**config.mk**
```make
export PLATFORM = asap7
export DESIGN_NAME = shift_rotate_unit
export DESIGN_NICKNAME = d
export VERILOG_FILES = /design/src/rtl/shift_rotate_unit_pkg.sv /design/src/rtl/shift_rotate_level.sv /design/src/rtl/shift_rotate_unit.sv
export SDC_FILE = /design/constraint.sdc
export NUM_CORES = 1
export LEC_CHECK = 0
export ABC_AREA = 1
export CORE_MARGIN = 1.5
export CORE_UTILIZATION = 60
export CORNER = WC
export CTS_CLUSTER_DIAMETER = 5
export DETAILED_ROUTE_END_ITERATION = 8
export DONT_BUFFER_PORTS = 1
export PLACE_DENSITY = 0.78
export SYNTH_ARGS = -nofsm -noshare
export SYNTH_HDL_FRONTEND = slang
export SYNTH_SLANG_ARGS = --single-unit
export TNS_END_PERCENT = 30
```
**constraint.sdc**
```tcl
# times in ps, capacitances in fF
create_clock -name clk -period 1010 [get_ports clk]
set_clock_uncertainty 5 [all_clocks]
set_input_delay 151.5 -clock clk [delete_from_list [all_inputs] [get_ports clk]]
set_output_delay 151.5 -clock clk [all_outputs]
set_load 1 [all_outputs]
```
**src/rtl/shift_rotate_unit_pkg.sv**
```systemverilog
// Shared definitions for the shift/rotate unit: op encodings and pipeline split helpers.
package shift_rotate_unit_pkg;

    typedef enum logic [2:0] {
        OP_SHL  = 3'd0,
        OP_SHR  = 3'd1,
        OP_SAR  = 3'd2,
        OP_ROL  = 3'd3,
        OP_ROR  = 3'd4,
        OP_RCL  = 3'd5,
        OP_RCR  = 3'd6,
        OP_PASS = 3'd7
    } op_e;

    // Number of mux levels (low amount bits) applied before the optional mid register.
    function automatic int stage1_levels(input int shw);
        return (shw + 1) / 2;
    endfunction

    // Right-moving ops keep the carry slot below the data ({a, c}); the rest keep it above ({c, a}).
    function automatic logic is_right(input logic [2:0] op);
        return op inside {OP_SHR, OP_SAR, OP_ROR, OP_RCR};
    endfunction

endpackage

```
**src/rtl/shift_rotate_level.sv**
```systemverilog
// One barrel level: moves the (WIDTH+1)-bit carry-extended word by 2**LEVEL when i_bit is set.
module shift_rotate_level
    import shift_rotate_unit_pkg::*;
#(
    parameter int WIDTH = 32,
    parameter int LEVEL = 0
) (
    input  logic [WIDTH:0] i_word,
    input  logic [2:0]     i_op,
    input  logic           i_bit,
    output logic [WIDTH:0] o_word
);

    localparam int S = 1 << LEVEL;

    logic [WIDTH-1:0] w_rol;
    logic [WIDTH-1:0] w_ror;

    // Plain rotates move only the data field; the carry slot tracks the bit that wrapped last.
    assign w_rol = {i_word[WIDTH-1-S:0], i_word[WIDTH-1:WIDTH-S]};
    assign w_ror = {i_word[S:1], i_word[WIDTH:S+1]};

    always_comb begin
        // NOTE: default assigned first so every path drives o_word and no latch is inferred.
        o_word = i_word;
        if (i_bit) begin
            unique case (op_e'(i_op))
                OP_SHL:  o_word = i_word << S;
                OP_SHR:  o_word = i_word >> S;
                OP_SAR:  o_word = {{S{i_word[WIDTH]}}, i_word[WIDTH:S]};
                OP_ROL:  o_word = {w_rol[0], w_rol};
                OP_ROR:  o_word = {w_ror, w_ror[WIDTH-1]};
                OP_RCL:  o_word = {i_word[WIDTH-S:0], i_word[WIDTH:WIDTH-S+1]};
                OP_RCR:  o_word = {i_word[S-1:0], i_word[WIDTH:S]};
                OP_PASS: o_word = i_word;
            endcase
        end
    end

endmodule

```
**src/rtl/shift_rotate_unit.sv**
```systemverilog
// Pipelined shift/rotate unit: SHW barrel levels, optional mid register, valid/ready on both sides.
module shift_rotate_unit
    import shift_rotate_unit_pkg::*;
#(
    parameter int  WIDTH    = 32,
    parameter int  PIPE_MID = 1,
    parameter int  TAG_W    = 4,
    localparam int SHW      = $clog2(WIDTH)
) (
    input  logic             clk,
    input  logic             rst_n,
    input  logic             in_valid,
    output logic             in_ready,
    input  logic [2:0]       in_op,
    input  logic [WIDTH-1:0] in_a,
    input  logic [SHW-1:0]   in_n,
    input  logic             in_c,
    input  logic [TAG_W-1:0] in_tag,
    output logic             out_valid,
    input  logic             out_ready,
    output logic [WIDTH-1:0] out_q,
    output logic             out_c,
    output logic             out_z,
    output logic [TAG_W-1:0] out_tag
);

    localparam int SPLIT = stage1_levels(SHW);
    localparam int NHI   = SHW - SPLIT;

    logic [WIDTH:0]     w_s1 [0:SPLIT];
    logic [WIDTH:0]     w_s2 [SPLIT:SHW];
    logic [2:0]         w_s2_op;
    logic [NHI-1:0]     w_s2_nhi;
    logic [TAG_W-1:0]   w_s2_tag;
    logic               w_s2_valid;
    logic               w_out_adv;
    logic               w_right;
    logic [WIDTH-1:0]   w_q;
    logic               w_c;

    logic               r_out_valid;
    logic [WIDTH-1:0]   r_out_q;
    logic               r_out_c;
    logic               r_out_z;
    logic [TAG_W-1:0]   r_out_tag;

    assign w_s1[0] = is_right(in_op) ? {in_a, in_c} : {in_c, in_a};

    for (genvar k = 0; k < SPLIT; k++) begin : g_s1
        shift_rotate_level #(.WIDTH(WIDTH), .LEVEL(k)) u_level (
            .i_word (w_s1[k]),
            .i_op   (in_op),
            .i_bit  (in_n[k]),
            .o_word (w_s1[k+1])
        );
    end

    // The output stage can take new data when empty or being drained this cycle.
    assign w_out_adv = !r_out_valid || out_ready;

    if (PIPE_MID != 0) begin : g_mid
        logic             r_mid_valid;
        logic [WIDTH:0]   r_mid_word;
        logic [2:0]       r_mid_op;
        logic [NHI-1:0]   r_mid_nhi;
        logic [TAG_W-1:0] r_mid_tag;

        assign in_ready = !r_mid_valid || w_out_adv;

        // NOTE: non-blocking assignments for all sequential state so every flop samples pre-edge values.
        always_ff @(posedge clk or negedge rst_n) begin
            if (!rst_n) begin
                r_mid_valid <= 1'b0;
            end else if (in_ready) begin
                r_mid_valid <= in_valid;
            end
        end

        // NOTE: payload flops have no reset; they are only observed while r_mid_valid is set.
        always_ff @(posedge clk) begin
            if (in_ready && in_valid) begin
                r_mid_word <= w_s1[SPLIT];
                r_mid_op   <= in_op;
                r_mid_nhi  <= in_n[SHW-1:SPLIT];
                r_mid_tag  <= in_tag;
            end
        end

        assign w_s2[SPLIT] = r_mid_word;
        assign w_s2_op     = r_mid_op;
        assign w_s2_nhi    = r_mid_nhi;
        assign w_s2_tag    = r_mid_tag;
        assign w_s2_valid  = r_mid_valid;
    end else begin : g_nomid
        assign in_ready    = w_out_adv;
        assign w_s2[SPLIT] = w_s1[SPLIT];
        assign w_s2_op     = in_op;
        assign w_s2_nhi    = in_n[SHW-1:SPLIT];
        assign w_s2_tag    = in_tag;
        assign w_s2_valid  = in_valid;
    end

    for (genvar k = SPLIT; k < SHW; k++) begin : g_s2
        shift_rotate_level #(.WIDTH(WIDTH), .LEVEL(k)) u_level (
            .i_word (w_s2[k]),
            .i_op   (w_s2_op),
            .i_bit  (w_s2_nhi[k-SPLIT]),
            .o_word (w_s2[k+1])
        );
    end

    assign w_right = is_right(w_s2_op);
    assign w_q     = w_right ? w_s2[SHW][WIDTH:1] : w_s2[SHW][WIDTH-1:0];
    assign w_c     = w_right ? w_s2[SHW][0]       : w_s2[SHW][WIDTH];

    always_ff @(posedge clk or negedge rst_n) begin
        if (!rst_n) begin
            r_out_valid <= 1'b0;
            r_out_q     <= '0;
            r_out_c     <= 1'b0;
            r_out_z     <= 1'b0;
            r_out_tag   <= '0;
        end else if (w_out_adv) begin
            r_out_valid <= w_s2_valid;
            if (w_s2_valid) begin
                r_out_q   <= w_q;
                r_out_c   <= w_c;
                r_out_z   <= ~|w_q;
                r_out_tag <= w_s2_tag;
            end
        end
    end

    assign out_valid = r_out_valid;
    assign out_q     = r_out_q;
    assign out_c     = r_out_c;
    assign out_z     = r_out_z;
    assign out_tag   = r_out_tag;

endmodule

```
* Word-level counts from Yosys, hierarchy flattened
Index checks and enable logic that the tools add are counted.
Operators by class: equal/unequal tests 14, mux-type cells 13, reduce and logical (&&, ||, !) cells 12
Operators by type and width (number):
- one-hot mux 33 bit (8 select lines) | 5
- 2-to-1 mux 33 bit | 6
- 2-to-1 mux 32 bit | 1
- OR reduction 32 bit | 1
- == test 3 bit (second input constant) | 8
- == test 3 x 2 -> 1 bit (second input constant) | 4
- nonzero test 4 bit | 2
- == test 3 x 1 -> 1 bit (second input constant) | 2
- logical NOT 3 bit | 2
- logical NOT 1 bit | 3
- logical OR 1 bit | 2
- AND reduction 2 bit | 1
- logical AND 1 bit | 1
- 2-to-1 mux 1 bit | 1
Storage, ports and cells: register bits 82, input port bits 49, output and inout port bits 40, word-level logic and storage cells 49

* Logic depth before layout (Yosys ltp)
Gate-level depths: netlist (run 1).
depth in word-level cells 9, gate-level depth with buffers 17, gate-level depth less buffers 16

* Modules after synthesis
Synthesis (run 1) repeated with hierarchy kept, for this count alone.
Second synthesis, totals: cell total of the unflattened synthesis 1661, area total of the unflattened synthesis 187.120 um^2
Modules (own cells, without submodules):
- shift_rotate_unit | times used 1, cells an instance 553, area an instance 66.295 um^2, sequential area each 27.410 um^2
- shift_rotate_level (g_s1[2].u_level) | times used 1, cells an instance 229, area an instance 26.390 um^2, sequential area each 0.000 um^2
- shift_rotate_level (g_s1[1].u_level) | times used 1, cells an instance 261, area an instance 25.952 um^2, sequential area each 0.000 um^2
- shift_rotate_level (g_s2[3].u_level) | times used 1, cells an instance 237, area an instance 25.194 um^2, sequential area each 0.000 um^2
- shift_rotate_level (g_s1[0].u_level) | times used 1, cells an instance 193, area an instance 23.357 um^2, sequential area each 0.000 um^2
- shift_rotate_level (g_s2[4].u_level) | times used 1, cells an instance 188, area an instance 19.931 um^2, sequential area each 0.000 um^2

* Worst setup path before layout (run 1)
OpenSTA, ideal clock, no wires.
path type input to register, start point in in_op[1], end point reg g_mid.r_mid_word[2], setup time 30.0 ps, arrival time 599.0 ps, required time 975.0 ps, setup slack 376.0 ps, stages on the path 13, buffers on the path 2, cell sequence BUFx3 > OR3x1 > NAND2x2 > NOR2x2 > NOR2x2 > BUFx4f > AOI22x1 > NAND2x1 > AOI22x1 > NAND2x1 > AND2x2 > NOR2x1 > OAI21x1
On the way: cells in the longest elaborated chain, start to end 9, elaborated cells on any way between the ends 16
Ends and longest elaborated chain:
- from (decl) | RTL line shift_rotate_unit.sv:14 | input logic [2:0] in_op,
- == test 3 x 1 -> 1 bit (tied with other cells) | RTL line shift_rotate_unit_pkg.sv:22, shift_rotate_level.sv:27
- nonzero test 4 bit | RTL line shift_rotate_unit_pkg.sv:22 | return op inside {OP_SHR, OP_SAR, OP_ROR, OP_RCR};
- 2-to-1 mux 33 bit | RTL line shift_rotate_unit.sv:47 | assign w_s1[0] = is_right(in_op) ? {in_a, in_c} : {in_c, in_a};
- one-hot mux 33 bit (8 select lines) | RTL line shift_rotate_level.sv:27 | unique case (op_e'(i_op))
- 2-to-1 mux 33 bit | RTL line shift_rotate_level.sv:26 | if (i_bit) begin
- one-hot mux 33 bit (8 select lines) | RTL line shift_rotate_level.sv:27
- 2-to-1 mux 33 bit | RTL line shift_rotate_level.sv:26
- one-hot mux 33 bit (8 select lines) | RTL line shift_rotate_level.sv:27
- 2-to-1 mux 33 bit (*) | RTL line shift_rotate_level.sv:26
- to (signal assigned) | RTL line shift_rotate_unit.sv:82 | r_mid_word <= w_s1[SPLIT];
- to (decl) | RTL line shift_rotate_unit.sv:63 | logic [WIDTH:0] r_mid_word;
Mark *: on every way between the ends. The rest lies on a longest branch, timed or not. A chain may end at the register's enable or synchronous reset.

* Final worst setup path (run 1)
start point reg g_mid.r_mid_op[1], end point reg r_out_z, in the netlist out_z
On the way: cells in the longest elaborated chain, start to end 8, elaborated cells on any way between the ends 16
Ends and longest elaborated chain:
- from (decl) | RTL line shift_rotate_unit.sv:64 | logic [2:0] r_mid_op;
- from (signal assigned) | RTL line shift_rotate_unit.sv:83 | r_mid_op <= in_op;
- == test 3 bit (tied with other cells) | RTL line shift_rotate_level.sv:27
- one-hot mux 33 bit (8 select lines) | RTL line shift_rotate_level.sv:27
- 2-to-1 mux 33 bit | RTL line shift_rotate_level.sv:26
- one-hot mux 33 bit (8 select lines) | RTL line shift_rotate_level.sv:27
- 2-to-1 mux 33 bit | RTL line shift_rotate_level.sv:26
- 2-to-1 mux 32 bit (*) | RTL line shift_rotate_unit.sv:113 | assign w_q = w_right ? w_s2[SHW][WIDTH:1] : w_s2[SHW][WIDTH-1:0];
- OR reduction 32 bit (*) | RTL line shift_rotate_unit.sv:128 | r_out_z <= ~|w_q;
- logical NOT 1 bit (*) | RTL line shift_rotate_unit.sv:128
- to (signal assigned) | RTL line shift_rotate_unit.sv:128
- to (decl) | RTL line shift_rotate_unit.sv:44 | logic r_out_z;
Marked as above.

==> impl_metrics.yaml, run 1 <==
flow_run:
  drv_cap: 0
critical_path:
  crit_chain: "BUFx2, NAND2x2, INVx3, OAI21x1, OAI21x1, OA21x2, OAI21x1, NAND2x1, AND2x2, NOR2x1, NAND2x1, NOR2x1, NAND2x1, OAI21x1"
  reg2reg_depth: 14
  worstPathArrival_ps: 863
  start_kind: "register"
  r2r_start: "g_mid.r_mid_op[1]"
  critPathSlowestCell: "OAI21x1"
  crit_path_end_kind: "register"
  path_class: "reg2reg"
  ff2ff_setup_slack_ps: 212
  critPathBufInv: 2
  crit_required_ps: 1075
  crit_path_frequent_cell: "OAI21x1"
  crit_fanout: 14
  slowest_delay_ps: 117
  crit_family: "compound AO/OA/AOI/OAI gates"
  reg2reg_to: "out_z"
floorplanning:
  dieHeight_um: 19.7
  fp.dieArea_um2: 387
  initial_utilization: 0.609
  rows: 61
  die_w_um: 19.7
  core_area_um2: 274
  io_pins: 89
logic_synthesis:
  ys_seq_area_frac: 0.164
  postSynthAreaPerCell_um2: 0.107
  netlist_area_um2: 167
  synth_cells: 1562
  synth_area_leaders: "AOI21x1 (15%), NAND2x1 (12%), OAI21x1 (12%)"
  synth_ff_type: "DFFHQNx1"
  yosysUniqueCellTypes: 39
  synth-seq-cells: 82
  synth-warning-count: 1
  yosysTopAreaCell: "AOI21x1"
  ys_async_sr_fraction: 0.488
  netlist.area_leader.share: 0.154
final_layout:
  most-common-layout-cells: "NAND2x1 (232), AOI21x1 (220), INVx1 (185), OAI21x1 (170), NOR2x1 (153)"
  finish.instance_area_um2: 168
  multiInputGateArea_um2: 123
  regArea_um2: 27.4
  final_common_cell: "NAND2x1"
  fillCellCount: 1535
  nets: 1592
  layout-drive-gt1-share: 0.143
  syn2layout_area_growth_pct: 0.568
  diodes: 0
drt:
  wire_per_inst_um: 2.43
  drt-total-wl_um: 4050
  wl_m3_um: 2130
  first_pass_iters: 4
  num_vias: 13258
  drc_errors: 0
  m4_wirelength_um: 468
  drt_iter0_drc: 275
  wl_m2_um: 1320
  ant_nets: 0
  via_per_inst: 7.94
global_routing:
  gr-total-overflow: 0
  grt_max_degree: 59
  grtUsageTotal: 0.126
  grt_pass1_vias: 11698
  grt_pass1_wl_um: 6300
timing:
  slew_headroom: 0.158
  maxSlewViolCount: 0
  finalSetupTns_ps: 0
  tightest_slew_ps: 270
  timing.final.crit_share: 0.790
  max_freq_mhz: 1250
  setup_viol: 0
  finalCriticalPeriod_ps: 798
  hold_viol: 0
  rsz0062_at_grt: "false"
clocking:
  clk_pin_slew_ps: 43
  cts_tree: "done"
  cts_buffer_depth: 2
  postCtsHoldBufs: 0
  post-cts-setup-buffer-count: 0
  clk_latency_ps: 100
  htree_levels: 3
  cts-resized-gates: 0
  cts_buffers: 9
  clock-sinks: 82
  cts-root-buf: "BUFx4"
power_and_ir_drop:
  irDropWorstVdd_mv: 2.62
  power.leakage_nw: 1630
  power_density_mw_per_mm2: 2880
run_status:
  status: "completed"
hold_path:
  hold_class: "in2async"
placement:
  dpl.hpwl_um: 3350
  portBuffers: 0
  post_dp_cell_area_um2: 166
  gp_congestion: 0.660
[flip-flops by register name, summed over array words and instances, names as in the netlist]
register and flops:
g_mid.r_mid_nhi 2, g_mid.r_mid_op 3, g_mid.r_mid_tag 4, g_mid.r_mid_valid 1
g_mid.r_mid_word 33, out_c 1, out_q 32, out_tag 4
out_valid 1, out_z 1
[logic make-up after synthesis]
logic type                share of synthesized area
buffers and inverters                         0.101
AOI/OAI and AO/OA                             0.406
other                                      0.000262
xor gates and xnor gates                    0.00192
DFF                                           0.164
and+or+nand+nor                               0.327
[layout make-up]
cell class,count,area share
inverter,197,0.0527
tie,40,0.0104
clock buffer,9,0.00548
clock inverter,7,0.00495
sequential,82,0.163
tap,122,0.0212
multi-input combinational,1189,0.731
timing repair buffer,24,0.0111
[worst reg2reg max path, stage delays in order (launching register included)]
cell and delay [ps]:
DFFHQNx1 109, BUFx2 86, NAND2x2 91, INVx3 71, OAI21x1 122, OAI21x1 54
OA21x2 51, OAI21x1 20, NAND2x1 26, AND2x2 36, NOR2x1 25, NAND2x1 20
NOR2x1 19, NAND2x1 16, OAI21x1 18
[power by group]
| group | switching, mW | leakage [nW] | total [mW] | internal (mW) |
|---|---|---|---|---|
| clock | 0.0293 | 25.8 | 0.0452 | 0.0158 |
| sequential | 0.0168 | 220 | 0.127 | 0.110 |
| combinational | 0.199 | 1380 | 0.312 | 0.111 |
[through the flow]
step           std cells   util  setup slack [ps]  total power, mW  hold WS, ps
3_3_place_gp        1653  0.606               244            0.436         79.0
2_1_floorplan       1601      -               376            0.407         73.6
3_5_place_dp        1653  0.606               240            0.439         79.8
4_1_cts             1669  0.612               235            0.482         5.15
5_1_grt             1670  0.612               192            0.502         2.22
6_report            1670  0.612               212            0.484         8.88
[per-layer routing]
metal / global-route usage / vias to the layer above
M1: - / 5067
M7: 0 / -
M5: 0.0260 / 2
M4: 0.0323 / 110
M3: 0.276 / 933
M6: 0 / 0
M2: 0.270 / 7146
[synthesized netlist by cell type (2+ instances only)]
library cell	instances
AND3x1	27
OAI22x1	2
OA21x2	45
OR2x2	9
AOI21x1	220
NOR2x1	153
BUFx2	55
INVx2	8
INVx3	3
OAI21x1	170
INVx1	186
DFFASRHQNx1	40
BUFx3	26
NAND2x2	7
AND2x2	97
NOR3x1	7
BUFx4f	4
OA211x2	2
AOI221x1	4
OR3x1	6
AO21x1	125
AND4x1	14
NAND3x1	26
BUFx6f	5
NAND2x1	232
NOR2x2	4
AOI22x1	26
DFFHQNx1	42
AOI211x1	7
[how the worst max path moves through the flow]
stage                                 start  cells past startpoint                  end  slack (ps)
after global routing      g_mid.r_mid_op[2]                     16                out_z         192
after floorplan                    in_op[1]                     13  g_mid.r_mid_word[2]         376
after detailed placement           in_op[0]                     15  g_mid.r_mid_word[2]         240
after CTS                 g_mid.r_mid_op[2]                     16                out_z         235
final                     g_mid.r_mid_op[1]                     14                out_z         212
after global placement             in_op[0]                     15  g_mid.r_mid_word[2]         244
Note: power is estimated with default switching activity, not from simulation.
==> inputs of run 2 (changes only) <==
Clock period 1010 ps to 743 ps, I/O delays scaled along.
==> run 2 against run 1 <==
Effect of this change:
- combinational power is 38% higher
- sequential cell count stayed put
- total power increased by 40%
- register-to-register slack got worse by 180 ps
- clock-buffer cell count grew 1
- setup slack got worse by 180 ps
- sequential share of layout area down 0.36 points
- worst hold slack got worse by 1.5 ps
- fmax increased by 12%
- largest power group unchanged
==> impl_metrics.yaml, run 2 (synthesis gave the netlist of run 1 again) <==
critical_path:
  ff2ff_setup_slack_ps: 32
  r2r_start: "g_mid.r_mid_op[2]"
  worstPathArrival_ps: 781
  path_class: "reg2reg"
  crit_fanout: 24
  start_kind: "register"
  crit_required_ps: 814
  reg2reg_to: "out_z"
  startpoint: "g_mid.r_mid_op[2]"
  crit_end: "out_z"
  reg2reg_depth: 16
  crit_path_end_kind: "register"
clocking:
  htree_levels: 3
  cts-root-buf: "BUFx4"
  cts_buffer_depth: 2
  clk_pin_slew_ps: 47
  cts_tree: "done"
  clk_latency_ps: 101
  cts_buffers: 9
  clock-sinks: 82
final_layout:
  layout-drive-gt1-share: 0.159
  diodes: 0
  nets: 1621
  syn2layout_area_growth_pct: 2.81
  largest_reg_flops: 33
  final_common_cell: "NAND2x1"
  regMostFlops: "g_mid.r_mid_word"
  most-common-layout-cells: "NAND2x1 (232), AOI21x1 (220), INVx1 (185), OAI21x1 (170), NOR2x1 (153)"
  final_cell_count_no_fill: 1699
  fillCellCount: 1531
flow_run:
  drv_cap: 0
power_and_ir_drop:
  p_sw_frac: 0.503
  power.leakage_nw: 1690
  irDropWorstVdd_mv: 3.37
  power_frac_seq: 0.254
  power_density_mw_per_mm2: 3950
  p_comb_frac: 0.633
  p_int_uw: 335
  p_clk_frac: 0.113
  switchingPower_uw: 341
timing:
  slew_headroom: 0.340
  hold_viol: 0
  finalCriticalPeriod_ps: 711
  maxSlewViolCount: 0
  setup_viol: 0
  finalSetupTns_ps: 0
  timing.final.crit_share: 0.956
  max_freq_mhz: 1410
  tightest_slew_ps: 211
  rsz0062_at_grt: "false"
drt:
  wl_m2_um: 1320
  drt-total-wl_um: 4100
  drc_errors: 0
  num_vias: 13521
  drt_iter0_drc: 198
  via_per_inst: 7.96
  first_pass_iters: 4
  m4_wirelength_um: 479
  wl_m3_um: 2170
  ant_nets: 0
  wire_per_inst_um: 2.41
global_routing:
  grt_pass1_wl_um: 6330
  grtUsageTotal: 0.127
  gr-total-overflow: 0
  grt_pass1_vias: 11920
  grt_max_degree: 42
floorplanning:
  fp.dieArea_um2: 387
  io_pins: 89
  core_area_um2: 274
  dieHeight_um: 19.7
  initial_utilization: 0.609
  rows: 61
  die_w_um: 19.7
hold_path:
  hold-path-cell-count: 1
  hold_class: "in2reg"
placement:
  gp_congestion: 0.654
  place_inst: 1678
  portBuffers: 0
  dpl.hpwl_um: 3410
run_status:
  status: "completed"
[run 2: cell types whose count changed in the layout (fill, tap and decap cells not counted), sizes merged]
cell,change
BUF,+30
INV,-4
CKINVDC,+3
[run 2: power by group through the flow]
stage | clock network [mW] | registers, mW | logic, mW
after floorplan | 0 | 0.170 | 0.382
after global placement | 0 | 0.175 | 0.420
after detailed placement | 0 | 0.176 | 0.424
after CTS | 0.0775 | 0.172 | 0.426
after global routing | 0.0807 | 0.173 | 0.448
final | 0.0769 | 0.172 | 0.429
[run 2: how the worst min path moves through the flow]
| stage | start | end | slack, ps |
|---|---|---|---|
| 5_1_grt | in_tag[0] | g_mid.r_mid_tag[0] | 0.6 |
| 3_3_place_gp | g_mid.r_mid_word[7] | g_mid.r_mid_word[7] | 77 |
| 6_report | in_tag[0] | g_mid.r_mid_tag[0] | 7 |
| 4_1_cts | in_tag[3] | g_mid.r_mid_tag[3] | 3 |
| 3_5_place_dp | g_mid.r_mid_word[7] | g_mid.r_mid_word[7] | 79 |
| 2_1_floorplan | g_mid.r_mid_word[7] | g_mid.r_mid_word[7] | 74 |
[run 2: stage by stage]
| step | hold slack, ps | power (mW) | worst slack, ps | util | instance area (µm²) |
|---|---|---|---|---|---|
| 2_1_floorplan | 73.6 | 0.552 | 149 | - | 168 |
| 3_3_place_gp | 77.3 | 0.595 | 46.9 | 0.614 | 168 |
| 3_5_place_dp | 78.9 | 0.600 | 42.2 | 0.614 | 168 |
| 4_1_cts | 2.64 | 0.675 | 41.9 | 0.625 | 171 |
| 5_1_grt | 0.616 | 0.702 | 13.9 | 0.626 | 171 |
| 6_report | 7.41 | 0.678 | 32.5 | 0.626 | 171 |
[run 2: area by class of cell]
class,count,area [µm²],area share
sequential,82,27.4,0.160
inverter,197,8.84,0.0515
timing repair buffer,53,4.49,0.0262
tap,122,3.56,0.0207
multi-input combinational,1189,123,0.715
tie,40,1.75,0.0102
clock inverter,6,1.50,0.00876
clock buffer,10,1.36,0.00791
[run 2: per-layer routing]
metal / GRT usage / vias up / share of wire
M7: 0 / - / 0
M6: 0 / 0 / 0
M5: 0.0290 / 0 / 0.033
M4: 0.0314 / 122 / 0.12
M3: 0.284 / 1002 / 0.53
M2: 0.266 / 7272 / 0.32
M1: - / 5125 / -
[run 2: critical path: stages (launching register included)]
cell      delay (ps)
DFFHQNx1         101
BUFx3             69
INVx3             40
NAND3x2           46
OAI21x1           32
BUFx6f            51
BUFx6f            59
AOI21x1           39
INVx1             22
OAI21x1           21
AOI21x1           22
OA21x2            46
AOI21x1           29
NAND3x1           24
NOR2x1            20
NAND2x1           17
OAI21x1           18
[run 2: what timing repair did]
action / 4_1_cts / 5_1_grt
hold buffers: 2 / 3
endpoints found under the hold margin: 40 / 3
setup buffers: 0 / 0
==> inputs of run 3 (changes only) <==
Settings changed: RECOVER_POWER set to 100.
==> run 3 against run 2 <==
Effect of this change:
- the run now ends with max-slew violations unresolved
- via count down 0.63%
- die area unchanged
- design area down 0.19%
- total power about the same
- critical path type unchanged
- critical endpoint unchanged
==> impl_metrics.yaml, run 3 (synthesis gave the netlist of run 1 again) <==
placement:
  gp_congestion: 0.654
  post_dp_cell_area_um2: 168
  portBuffers: 0
  place_inst: 1678
  dpl.hpwl_um: 3410
power_and_ir_drop:
  power_density_mw_per_mm2: 3960
  p_sw_frac: 0.502
  power_frac_seq: 0.254
  p_comb_frac: 0.633
  switchingPower_uw: 340
  p_int_uw: 336
  irDropWorstVdd_mv: 3.38
  p_clk_frac: 0.114
  power.leakage_nw: 1680
floorplanning:
  dieHeight_um: 19.7
  rows: 61
  fp.dieArea_um2: 387
  die_w_um: 19.7
  core_area_um2: 274
  initial_utilization: 0.609
  io_pins: 89
critical_path:
  startpoint: "g_mid.r_mid_op[1]"
  start_kind: "register"
  crit_chain: "BUFx3, NOR2x1, OAI21x1, AOI21x1, BUFx3, NAND2x1, NAND2x1, AOI21x1, AND2x2, OAI21x1, NAND2x1, NAND3x1, NOR3x1, NAND2x1, OAI21x1"
  crit_family: "simple AND/OR/NAND/NOR gates"
  worstPathArrival_ps: 791
  path_class: "reg2reg"
  crit_fanout: 21
  critPathBufInv: 2
  crit_required_ps: 813
  crit_path_frequent_cell: "NAND2x1"
  slowest_delay_ps: 93
  crit_path_end_kind: "register"
  r2r_start: "g_mid.r_mid_op[1]"
  critPathSlowestCell: "DFFHQNx1"
final_layout:
  nets: 1621
  syn2layout_area_growth_pct: 2.61
  final_cell_count_no_fill: 1699
  finish.instance_area_um2: 171
  largest_reg_flops: 33
  most-common-layout-cells: "NAND2x1 (232), AOI21x1 (220), INVx1 (187), OAI21x1 (170), NOR2x1 (154)"
  regMostFlops: "g_mid.r_mid_word"
  layout-drive-gt1-share: 0.156
  diodes: 0
  final_common_cell: "NAND2x1"
timing:
  finalCriticalPeriod_ps: 721
  rsz0062_at_grt: "false"
  maxSlewViolCount: 54
  tightest_slew_ps: 398
  setup_viol: 0
  finalSetupTns_ps: 0
  slew_headroom: -0.243
  hold_viol: 0
  max_freq_mhz: 1390
  timing.final.crit_share: 0.970
clocking:
  cts-root-buf: "BUFx4"
  post-cts-setup-buffer-count: 0
  htree_levels: 3
  clk_latency_ps: 101
  cts_buffer_depth: 2
  clock-sinks: 82
  cts_tree: "done"
  cts_buffers: 9
  clk_pin_slew_ps: 47
run_status:
  violations: "max-slew violations"
  status: "complete, but fails checks"
global_routing:
  gr-total-overflow: 0
  grt_max_degree: 42
  grtUsagem4: 0.0314
  grt_pass1_vias: 11920
  grt_busiest_layer: "M3"
  grtUsageTotal: 0.127
  grt_pass1_wl_um: 6330
  use_m3: 0.284
  grt_use_m2: 0.266
flow_run:
  drv_cap: 0
drt:
  wire_per_inst_um: 2.41
  m4_wirelength_um: 470
  first_pass_iters: 4
  wl_m3_um: 2170
  drt_iter0_drc: 196
  drc_errors: 0
  num_vias: 13436
  drt-total-wl_um: 4100
  wl_m2_um: 1320
  via_per_inst: 7.91
  ant_nets: 0
hold_path:
  hold_class: "in2reg"
  worstHoldStart: "in_tag[0]"
[run 3: cell type report]
cell class / instances / area (µm²)
Clock buffer: 10 / 1.36
Timing Repair Buffer: 53 / 4.27
Clock inverter: 6 / 1.50
Fill cell: 1538 / 103
Multi-Input combinational cell: 1189 / 122
Tie cell: 40 / 1.75
Inverter: 197 / 8.81
Tap cell: 122 / 3.56
Sequential cell: 82 / 27.4
[run 3: power by group through the flow]
stage / sequential [mW] / clock [mW] / combinational, mW
floorplan: 0.170 / 0 / 0.382
global placement: 0.175 / 0 / 0.420
detailed placement: 0.176 / 0 / 0.424
CTS: 0.172 / 0.0775 / 0.426
global route: 0.173 / 0.0807 / 0.448
finish: 0.172 / 0.0769 / 0.429
[run 3: per-layer routing]
layer  part of all wire  up-vias
M6                    0        0
M7                    0        -
M2                 0.32     7251
M1                    -     5125
M4                 0.11      132
M5                0.034        2
M3                 0.53      926
[run 3: worst paths after layout]
kind                                       to  slack [ps]  cells after the start
max reg2reg                             out_z          22                     15
max                                     out_z          22                     15
min in group asynchronous           out_q[18]          71                      2
max in group asynchronous          out_tag[1]         595                      2
min reg2reg                             out_c          78                      1
min                        g_mid.r_mid_tag[0]           8                      1
[run 3: stage by stage]
stage	worst slack, ps	hold WS (ps)	util	power, mW
floorplan	149	73.6	-	0.552
global placement	46.9	77.3	0.614	0.595
finish	22.2	8.34	0.625	0.678
global route	9.91	0.616	0.625	0.702
CTS	41.9	2.64	0.625	0.675
detailed placement	42.2	78.9	0.614	0.600
[run 3: what timing repair did]
| action | CTS | global route |
|---|---|---|
| hold endpoints to repair | 40 | 3 |
| setup endpoints to repair | 0 | 0 |
| hold buffers | 2 | 3 |
